===== src/rtl/ours_fifo_beat_packer.sv =====
// Pops narrow FIFO beats and packs RATIO of them into one wide word.
// A ctrl "last" bit or a flush closes the word early with a partial lane mask.
module ours_fifo_beat_packer #(
   parameter int DATA_WIDTH = 32,
   parameter int CTRL_WIDTH = 4,
   parameter int RATIO      = 4,
   parameter int LAST_BIT   = 0
) (
   input  logic                          clk,
   input  logic                          rstn,
   input  logic                          fifo_empty,
   output logic                          fifo_re,
   input  logic [DATA_WIDTH-1:0]         fifo_dout,
   input  logic [CTRL_WIDTH-1:0]         fifo_ctrl,
   input  logic                          flush,
   output logic                          out_valid,
   input  logic                          out_ready,
   output logic [RATIO*DATA_WIDTH-1:0]   out_data,
   output logic [RATIO-1:0]              out_beat_vld,
   output logic [CTRL_WIDTH-1:0]         out_ctrl,
   output logic                          out_last
);

   localparam int IW = $clog2(RATIO);
   localparam int WW = RATIO * DATA_WIDTH;

   localparam logic [0:0] FILL = 1'b0;
   localparam logic [0:0] HOLD = 1'b1;

   logic [0:0]    state;
   logic [IW-1:0] idx;
   logic          pop;
   logic          last_beat;
   logic          full_beat;

   assign pop       = rstn & ~fifo_empty & ((state == FILL) | out_ready);
   assign fifo_re   = pop;
   assign last_beat = fifo_ctrl[LAST_BIT];
   assign full_beat = (idx == IW'(RATIO - 1));
   assign out_valid = (state == HOLD);
   assign out_last  = out_ctrl[LAST_BIT];

   always_ff @(posedge clk) begin
      if (!rstn) begin
         state        <= FILL;
         idx          <= '0;
         out_data     <= '0;
         out_beat_vld <= '0;
         out_ctrl     <= '0;
      end else if (state == FILL) begin
         if (pop) begin
            out_data[idx*DATA_WIDTH +: DATA_WIDTH] <= fifo_dout;
            out_beat_vld[idx] <= 1'b1;
            out_ctrl          <= fifo_ctrl;
            if (full_beat | last_beat | flush) begin
               state <= HOLD;
               idx   <= '0;
            end else begin
               idx <= idx + 1'b1;
            end
         end else if (flush && (idx != '0)) begin
            state <= HOLD;
            idx   <= '0;
         end
      end else if (out_ready) begin
         // handshake: a beat popped now seeds lane 0 of the next word
         if (pop) begin
            out_data     <= WW'(fifo_dout);
            out_beat_vld <= RATIO'(1);
            out_ctrl     <= fifo_ctrl;
            if (last_beat) begin
               idx <= '0;
            end else begin
               state <= FILL;
               idx   <= IW'(1);
            end
         end else begin
            out_data     <= '0;
            out_beat_vld <= '0;
            state        <= FILL;
            idx          <= '0;
         end
      end
   end

`ifndef SYNTHESIS
   logic [RATIO-1:0] vld_inc;
   assign vld_inc = out_beat_vld + 1'b1;

   a_no_pop_empty: assert property (
      @(posedge clk) !(fifo_re && fifo_empty));

   a_hold_stable: assert property (
      @(posedge clk) disable iff (!rstn)
      (out_valid && !out_ready) |=>
         ($stable(out_data) && $stable(out_beat_vld) && $stable(out_ctrl)));

   a_mask_contig: assert property (
      @(posedge clk) disable iff (!rstn)
      out_valid |-> (out_beat_vld[0] && ((vld_inc & out_beat_vld) == '0)));
`endif

endmodule

===== config.mk =====
export PLATFORM = ihp-sg13g2
export DESIGN_NAME = ours_fifo_beat_packer
export DESIGN_NICKNAME = d
export VERILOG_FILES = /design/src/rtl/ours_fifo_beat_packer.sv
export SDC_FILE = /design/constraint.sdc
export NUM_CORES = 1
export LEC_CHECK = 0
export ABC_AREA = 1
export BUFFER_PORTS_ARGS = -buffer_cell sg13g2_buf_4
export CORE_MARGIN = 20
export CORE_UTILIZATION = 59
export DETAILED_ROUTE_END_ITERATION = 10
export PLACE_DENSITY = 0.93
export SYNTH_ARGS = -nofsm -noshare
export SYNTH_HDL_FRONTEND = slang
export SYNTH_SLANG_ARGS = --single-unit

===== constraint.sdc =====
create_clock -name clk -period 1.9 [get_ports clk]
set_input_delay 0.19 -clock clk [delete_from_list [all_inputs] [get_ports clk]]
set_output_delay 0.19 -clock clk [all_outputs]
set_load 0.1 [all_outputs]

==> results.md, run 1 <==
- Outcome: complete, but fails checks
- Failing checks: max-fanout violations
- Filler cell count: 715
- PD cells: 557.6 nW/µm²
- Max-slew violation count: 0
- Post-synthesis simple-gate area fraction: 27.76%
- Clock buffer depth: 3
- Root Buffer: buf_8
- Slew Limit Headroom: 87.48%
- Mux contribution to synthesized area: 0%
- Largest cells by area after synthesis: dfrbpq_1 (53%), a21oi_1 (9.3%), nor3_2 (7.7%), nor2_2 (5.1%), nand2_1 (4.7%)
- Clock Latency Late Sink: 370 ps
- Final period util: 84.15%
- Post-DRT Antenna Nets: 0
- Tapcell Cnt: 0
- First-pass GRT wire length: 49.56 mm
- Placed cells: 1103
- DIE HEIGHT: 188.1 µm
- Total Power: 9.986 mW
- Die span in x: 188.1 µm
- Final min period: 1599 ps
- Post-route insts no fill: 1168
- Dominant cell type by area after synthesis: dfrbpq_1
- Fin. Hold Viols: 0
- Area Growth Syn to Fin: 38.47%
- Drt wl/cell: 28.33 µm
- CP Class: reg -> reg
- Worst-Margin Slew: 313.8 ps
- Crit-path max cell delay: 240 ps
- Core area: 21240 µm²
- Full die area: 35360 µm²
- Metal3 Wirelength: 13.50 mm
- Vias per cell: 5.762
- Final setup skew: 7.439 ps
- # IOs: 180
- CP Cell Sequence: buf_1 > inv_2 > nand2_2 > nand2_2 > nand2_2 > buf_1 > buf_1 > a21oi_1 > nor3_2
- Finish-stage setup viols: 0
- Fraction of synthesized cell area in xor and xnor cells: 0%
- Pins over their fanout limit: 1
- Metal2 wire length: 17.98 mm
- CTS sink count: 139
- R2R Path Start: out_valid
- Hold Path Class: in -> reg
- Synth top area share: 52.65%
- Grt ovf: 0
- Syn avg cell area: 16.82 µm²
- Wirelength, routed: 33.10 mm
- Cell leakage power: 376.6 nW
- GRT Resource Usage Total: 12.36%
- Yosys reg bits: 139
- PostCTS Resize Cnt: 0
- Final Util: 84.33%
- Ant diodes: 0
- Required time worst endpoint: 2130 ps
- Fraction of the mapped netlist area in compound gates: 10.10%
- Crit. End Element: register
- Clock Pin Slew Worst Setup and Hold Paths: 30 ps
- DR DRC count: 0
- Fraction of layout cells with a size suffix above 1: 31.34%
- RSZ-0062 raised after global routing: no
- Syn Inst Count: 769
- Initial antenna violation count: 0
- H-tree levels: 5
- Largest family of logic cells by synthesized area: simple AND/OR/NAND/NOR gates
- Yosys warning count: 1
- Critical path arrival: 1830 ps
- # port buffers: 179
- Routed via count: 6730
- Setup_tns: 0 ps
- F_max: 625.4 MHz
- Number of max-cap violations: 0
- Largest net degree at the start of global routing: 17
- Initial Util: 60.90%
- VDD IR-drop max: 11.27 mV
- Number of CTS-inserted buffers: 49
- Critical path fanouts, max: 8
- Initial DRC count: 460
- Hold Crit Start: fifo_ctrl[2]
- DR WL Metal4: 1.559 mm
- Critical Path Start: out_valid
- RePlAce Congestion: 0.5763
- Part of the Yosys area used for sequential elements: 52.65%
- Post-synth cell types: 24
- CTS tree: done
- Worst setup SP type: register
- CP max stage cell: dfrbpq_1
- Final Net Count: 1200
- Detailed Place HPWL: 24.77 mm
- Initial DRT Pass Iterations: 4
- Number of global-route vias before repair: 6616
- Row count: 38
- Area of the mapped netlist: 12930 µm²
[cells by family after synthesis]
group / count (synthesis)
buf+inv: 121
simple gates: 365
compound gates: 143
flops: 139
other cells: 1
[state kept, by name, indices dropped and copies added, names as in the netlist]
name	cells
idx	2
out_beat_vld	4
out_ctrl	4
out_data	128
out_valid	1
[where the power goes]
group	switching [mW]	internal (mW)	total [mW]
clock	1.09	2.51	3.60
combinational	1.46	0.527	1.99
sequential	0.116	4.28	4.39
total	2.67	7.32	9.99
[critical path, delay by kind of cell, from the launching register on]
kind	cells	cell delay, ps
flops	1	240
buf+inv	4	710
simple gates	4	410
compound gates	1	100
[final timing paths]
| path | slack (ps) | end | cells after the start |
|---|---|---|---|
| max | 300 | out_data[7] | 9 |
| min | 8 | out_ctrl[2] | 3 |
| max reg2reg | 300 | out_data[7] | 9 |
| min reg2reg | 290 | out_beat_vld[3] | 2 |
[routing by layer]
metal | track usage [%] | part of all wire [%]
Metal2 | 33.43 | 54
Metal3 | 17.63 | 41
Metal4 | 0.2640 | 4.7
Metal5 | 0 | 0.17
[cells in the mapped netlist]
| cell type | instances |
|---|---|
| nor3_1 | 37 |
| nor2b_1 | 4 |
| tiehi | 1 |
| a21o_1 | 1 |
| inv_1 | 47 |
| nor2_1 | 74 |
| a21oi_1 | 133 |
| nand3_1 | 37 |
| buf_1 | 28 |
| nand2_1 | 83 |
| inv_4 | 1 |
| nor2_2 | 61 |
| nor3_2 | 61 |
| a22oi_1 | 3 |
| nand2_2 | 6 |
| inv_8 | 2 |
| buf_8 | 2 |
| buf_4 | 15 |
| inv_2 | 3 |
| nand2b_1 | 2 |
| buf_16 | 6 |
| buf_2 | 17 |
| o21ai_1 | 6 |
| dfrbpq_1 | 139 |
[repair_timing]
item                      4_1_cts  5_1_grt
hold endpoints to repair        1        4
setup buffers                   0        0
hold buffers                    1        4
[cells in the final DEF (no fill, tap or decap), drive strengths merged]
master,count
a22oi,3
tiehi,139
nor2b,4
dlygate4sd3,5
a21o,1
nand3,37
nand2,89
a21oi,133
buf,313
dfrbpq,139
nor2,135
inv,64
o21ai,6
nor3,98
nand2b,2
[stage by stage]
stage / area, µm² / hold WS (ps) / setup WS, ps
final: 17910 / 8.157 / 301.1
after floorplan: 13930 / 300.7 / 475.6
after global placement: 16260 / 276.1 / 447.3
after CTS: 17840 / 2.399 / 333.1
after global routing: 17910 / 3.197 / 176.5
after detailed placement: 16260 / 280.9 / 393.3
[area by class of cell]
cell class / count / area [µm²] / area share, %
Clock buffer: 49 / 1504 / 8.399
Tie cell: 139 / 1009 / 5.633
Sequential cell: 139 / 6809 / 38.02
Clock inverter: 11 / 59.88 / 0.3343
Multi-Input combinational cell: 508 / 4897 / 27.35
Inverter: 53 / 324.8 / 1.814
Timing Repair Buffer: 269 / 3304 / 18.45
No activity file was read; power rests on OpenSTA's default activity.
==> inputs of run 2 (changes only) <==
- CORE_UTILIZATION: 59 -> 55
- PLACE_DENSITY: 0.93 -> 0.87
- clock period: 1.9 -> 1.5 ns (I/O delays scaled with it)
==> results.md, run 2 (synthesis results as in run 1) <==
- PD cells: 686.5 nW/µm² (+23%)
- Final Net Count: 1238 (+3.2%)
- Final Util: 81.95% (-2.4 points)
- Sw Pwr: 3.373 mW (+26%)
- DR DRC count: 0 (unchanged)
- RePlAce Congestion: 0.5579 (-3.2%)
- Most frequent cells in the layout: buf_4 (179), dfrbpq_1 (139), tiehi (139)
- Largest net degree at the start of global routing: 17 (unchanged)
- Crit. End Element: output port
- Part of the power in registers: 43.8% (-0.2 points)
- Filler cell count: 810 (+13%)
- Final setup skew: 8.600 ps (+1.160 ps)
- Max-slew violation count: 0 (unchanged)
- VDD IR-drop max: 23.42 mV (+110%)
- GR Metal4 Demand/Resource: 0.08420% (-0.18 points)
- GR Util Metal2: 32.31% (-1.1 points)
- Grt ovf: 0 (unchanged)
- H-tree levels: 5 (unchanged)
- Outcome: complete, but fails checks
- Worst setup SP type: input pin
- Design area: 18500 µm² (+3.3%)
- Most used routing layer: Metal2
- Worst-Margin Slew: 282.6 ps (-31.26 ps)
- WHS: 24.72 ps (+16.56 ps)
- RSZ-0062 raised after global routing: no
- Pins over their fanout limit: 1 (unchanged)
- GRT Resource Usage Total: 12.00% (-0.36 points)
- CP Class: in -> out
- Post-DRT Antenna Nets: 0 (unchanged)
- Clock Pin Slew Worst Setup and Hold Paths: 30 ps (about the same)
- CTS tree: done
- Clk pwr share: 35.8% (-0.3 points)
- Finish-stage setup viols: 0 (unchanged)
- Regs by FF count: out_data x128, out_beat_vld x4, out_ctrl x4
- Setup_tns: 0 ps (unchanged)
- Slew Limit Headroom: 88.73% (+1.2 points)
- Critical path arrival: 1260 ps (-570 ps)
- Clock buffer depth: 3 (unchanged)
- Dpl cell area: 16340 µm² (+0.47%)
- Number of max-cap violations: 0 (unchanged)
- Metal3 Usage GRT: 17.33% (-0.30 points)
- Net Sw Frac: 26.56% (-0.16 points)
- Initial DRC count: 580 (+26%)
- Ant diodes: 0 (unchanged)
- Post-CTS setup buffers: 0 (unchanged)
- Hold Path Class: in -> reg
- Flop2flop setup slack: 150 ps (-150 ps)
- Wirelength, routed: 33.55 mm (+1.4%)
- Failing checks: max-fanout violations
- Core area: 22570 µm² (+6.3%)
- Required time worst endpoint: 1350 ps (-780 ps)
- Max reg flops: 128 (unchanged)
- First-pass GRT wire length: 50.09 mm (+1.1%)
- F_max: 710.8 MHz
- Vias per cell: 5.528 (-4.1%)
- Initial Util: 57.29% (-3.6 points)
- Number of global-route vias before repair: 6759 (+2.2%)
- Final min period: 1407 ps
- Number of CTS-inserted buffers: 49 (unchanged)
- Clock Latency Late Sink: 370 ps (about the same)
- Initial DRT Pass Iterations: 5 (+1)
- Cell leakage power: 427.4 nW (+13%)
- Detailed Place HPWL: 24.72 mm (-0.21%)
- Logic pwr share: 20.3% (+0.4 points)
- Cell Int Power: 9.325 mW (+27%)
- Fin. Hold Viols: 0 (unchanged)
- Root Buffer: buf_8
- Final period util: 93.79%
- Area Growth Syn to Fin: 43.03%
- Die span in x: 193.3 µm (+2.8%)
- Full die area: 37380 µm² (+5.7%)
- Most common cell after layout, fill and taps aside: buf_4
- Row count: 39 (+2.6%)
- Tapcell Cnt: 0 (unchanged)
- Critical path fanouts, max: 8 (unchanged)
- DIE HEIGHT: 193.3 µm (+2.8%)
- Reg with most FFs: out_data
- # IOs: 180 (unchanged)
- Routed via count: 6667 (-0.94%)
- CTS sink count: 139 (unchanged)
- # port buffers: 179 (unchanged)
- Fraction of layout cells with a size suffix above 1: 31.09% (-0.24 points)
- Initial antenna violation count: 0 (unchanged)
- Drt wl/cell: 27.82 µm (-1.8%)
## run 2: cell types whose count changed in the layout (fill, tap and decap cells not counted), sizes merged
cell / previous run / this run
buf: 313 / 320
dlygate4sd3: 5 / 36
## run 2: repair_timing
action / 4_1_cts / 5_1_grt
endpoints found under the setup margin: 1 / 1
resized for setup: 2 / 1
hold endpoints to repair: 55 / 0
hold buffers: 36 / 0
## run 2: metrics by stage
step / setup slack, ps / cells / power [mW]
6_report: 93.15 / 1206 / 12.70
5_1_grt: 15.95 / 1206 / 13.06
4_1_cts: 45.84 / 1206 / 12.66
3_5_place_dp: 104.4 / 1110 / 8.073
3_3_place_gp: 146.1 / 1110 / 8.031
2_1_floorplan: 75.59 / 907 / 7.444
## run 2: final cells by class
| class | instances | area [µm²] | share of cell area (%) |
|---|---|---|---|
| inverters | 53 | 324.8 | 1.756 |
| multi-input cells | 508 | 4901 | 26.49 |
| tie cells | 139 | 1009 | 5.454 |
| clock inverters | 11 | 59.88 | 0.3237 |
| flip-flops and latches | 139 | 6809 | 36.81 |
| clock buffers | 49 | 1504 | 8.131 |
| repair buffers | 307 | 3890 | 21.03 |
## run 2: worst max-delay path: stages
cell	delay, ps
dlygate4sd3_1	360
buf_4	100
inv_4	50
nor2_2	130
nand2_2	130
buf_2	140
inv_1	50
buf_4	160
## run 2: worst paths after layout
path	endpoint	startpoint	cells after the start
max	fifo_re	rstn	8
min reg2reg	out_beat_vld[3]	out_beat_vld[3]	2
max reg2reg	out_data[80]	idx[0]	7
min	out_ctrl[0]	fifo_ctrl[0]	3
## run 2: power by group through the flow
| stage | Sequential [mW] | Clock (mW) | Combinational [mW] |
|---|---|---|---|
| finish | 5.57 | 4.55 | 2.58 |
| global route | 5.58 | 4.75 | 2.72 |
| CTS | 5.56 | 4.55 | 2.55 |
| detailed placement | 5.60 | 0 | 2.47 |
| global placement | 5.59 | 0 | 2.44 |
| floorplan | 6.53 | 0 | 0.916 |
## run 2: metal layers
| metal | wire (µm) | share of wire [%] | vias up |
|---|---|---|---|
| Metal1 | - | - | 3365 |
| Metal2 | 18310 | 55 | 3063 |
| Metal3 | 13800 | 41 | 233 |
| Metal4 | 1414 | 4.2 | 6 |
| Metal5 | 27 | 0.080 | - |
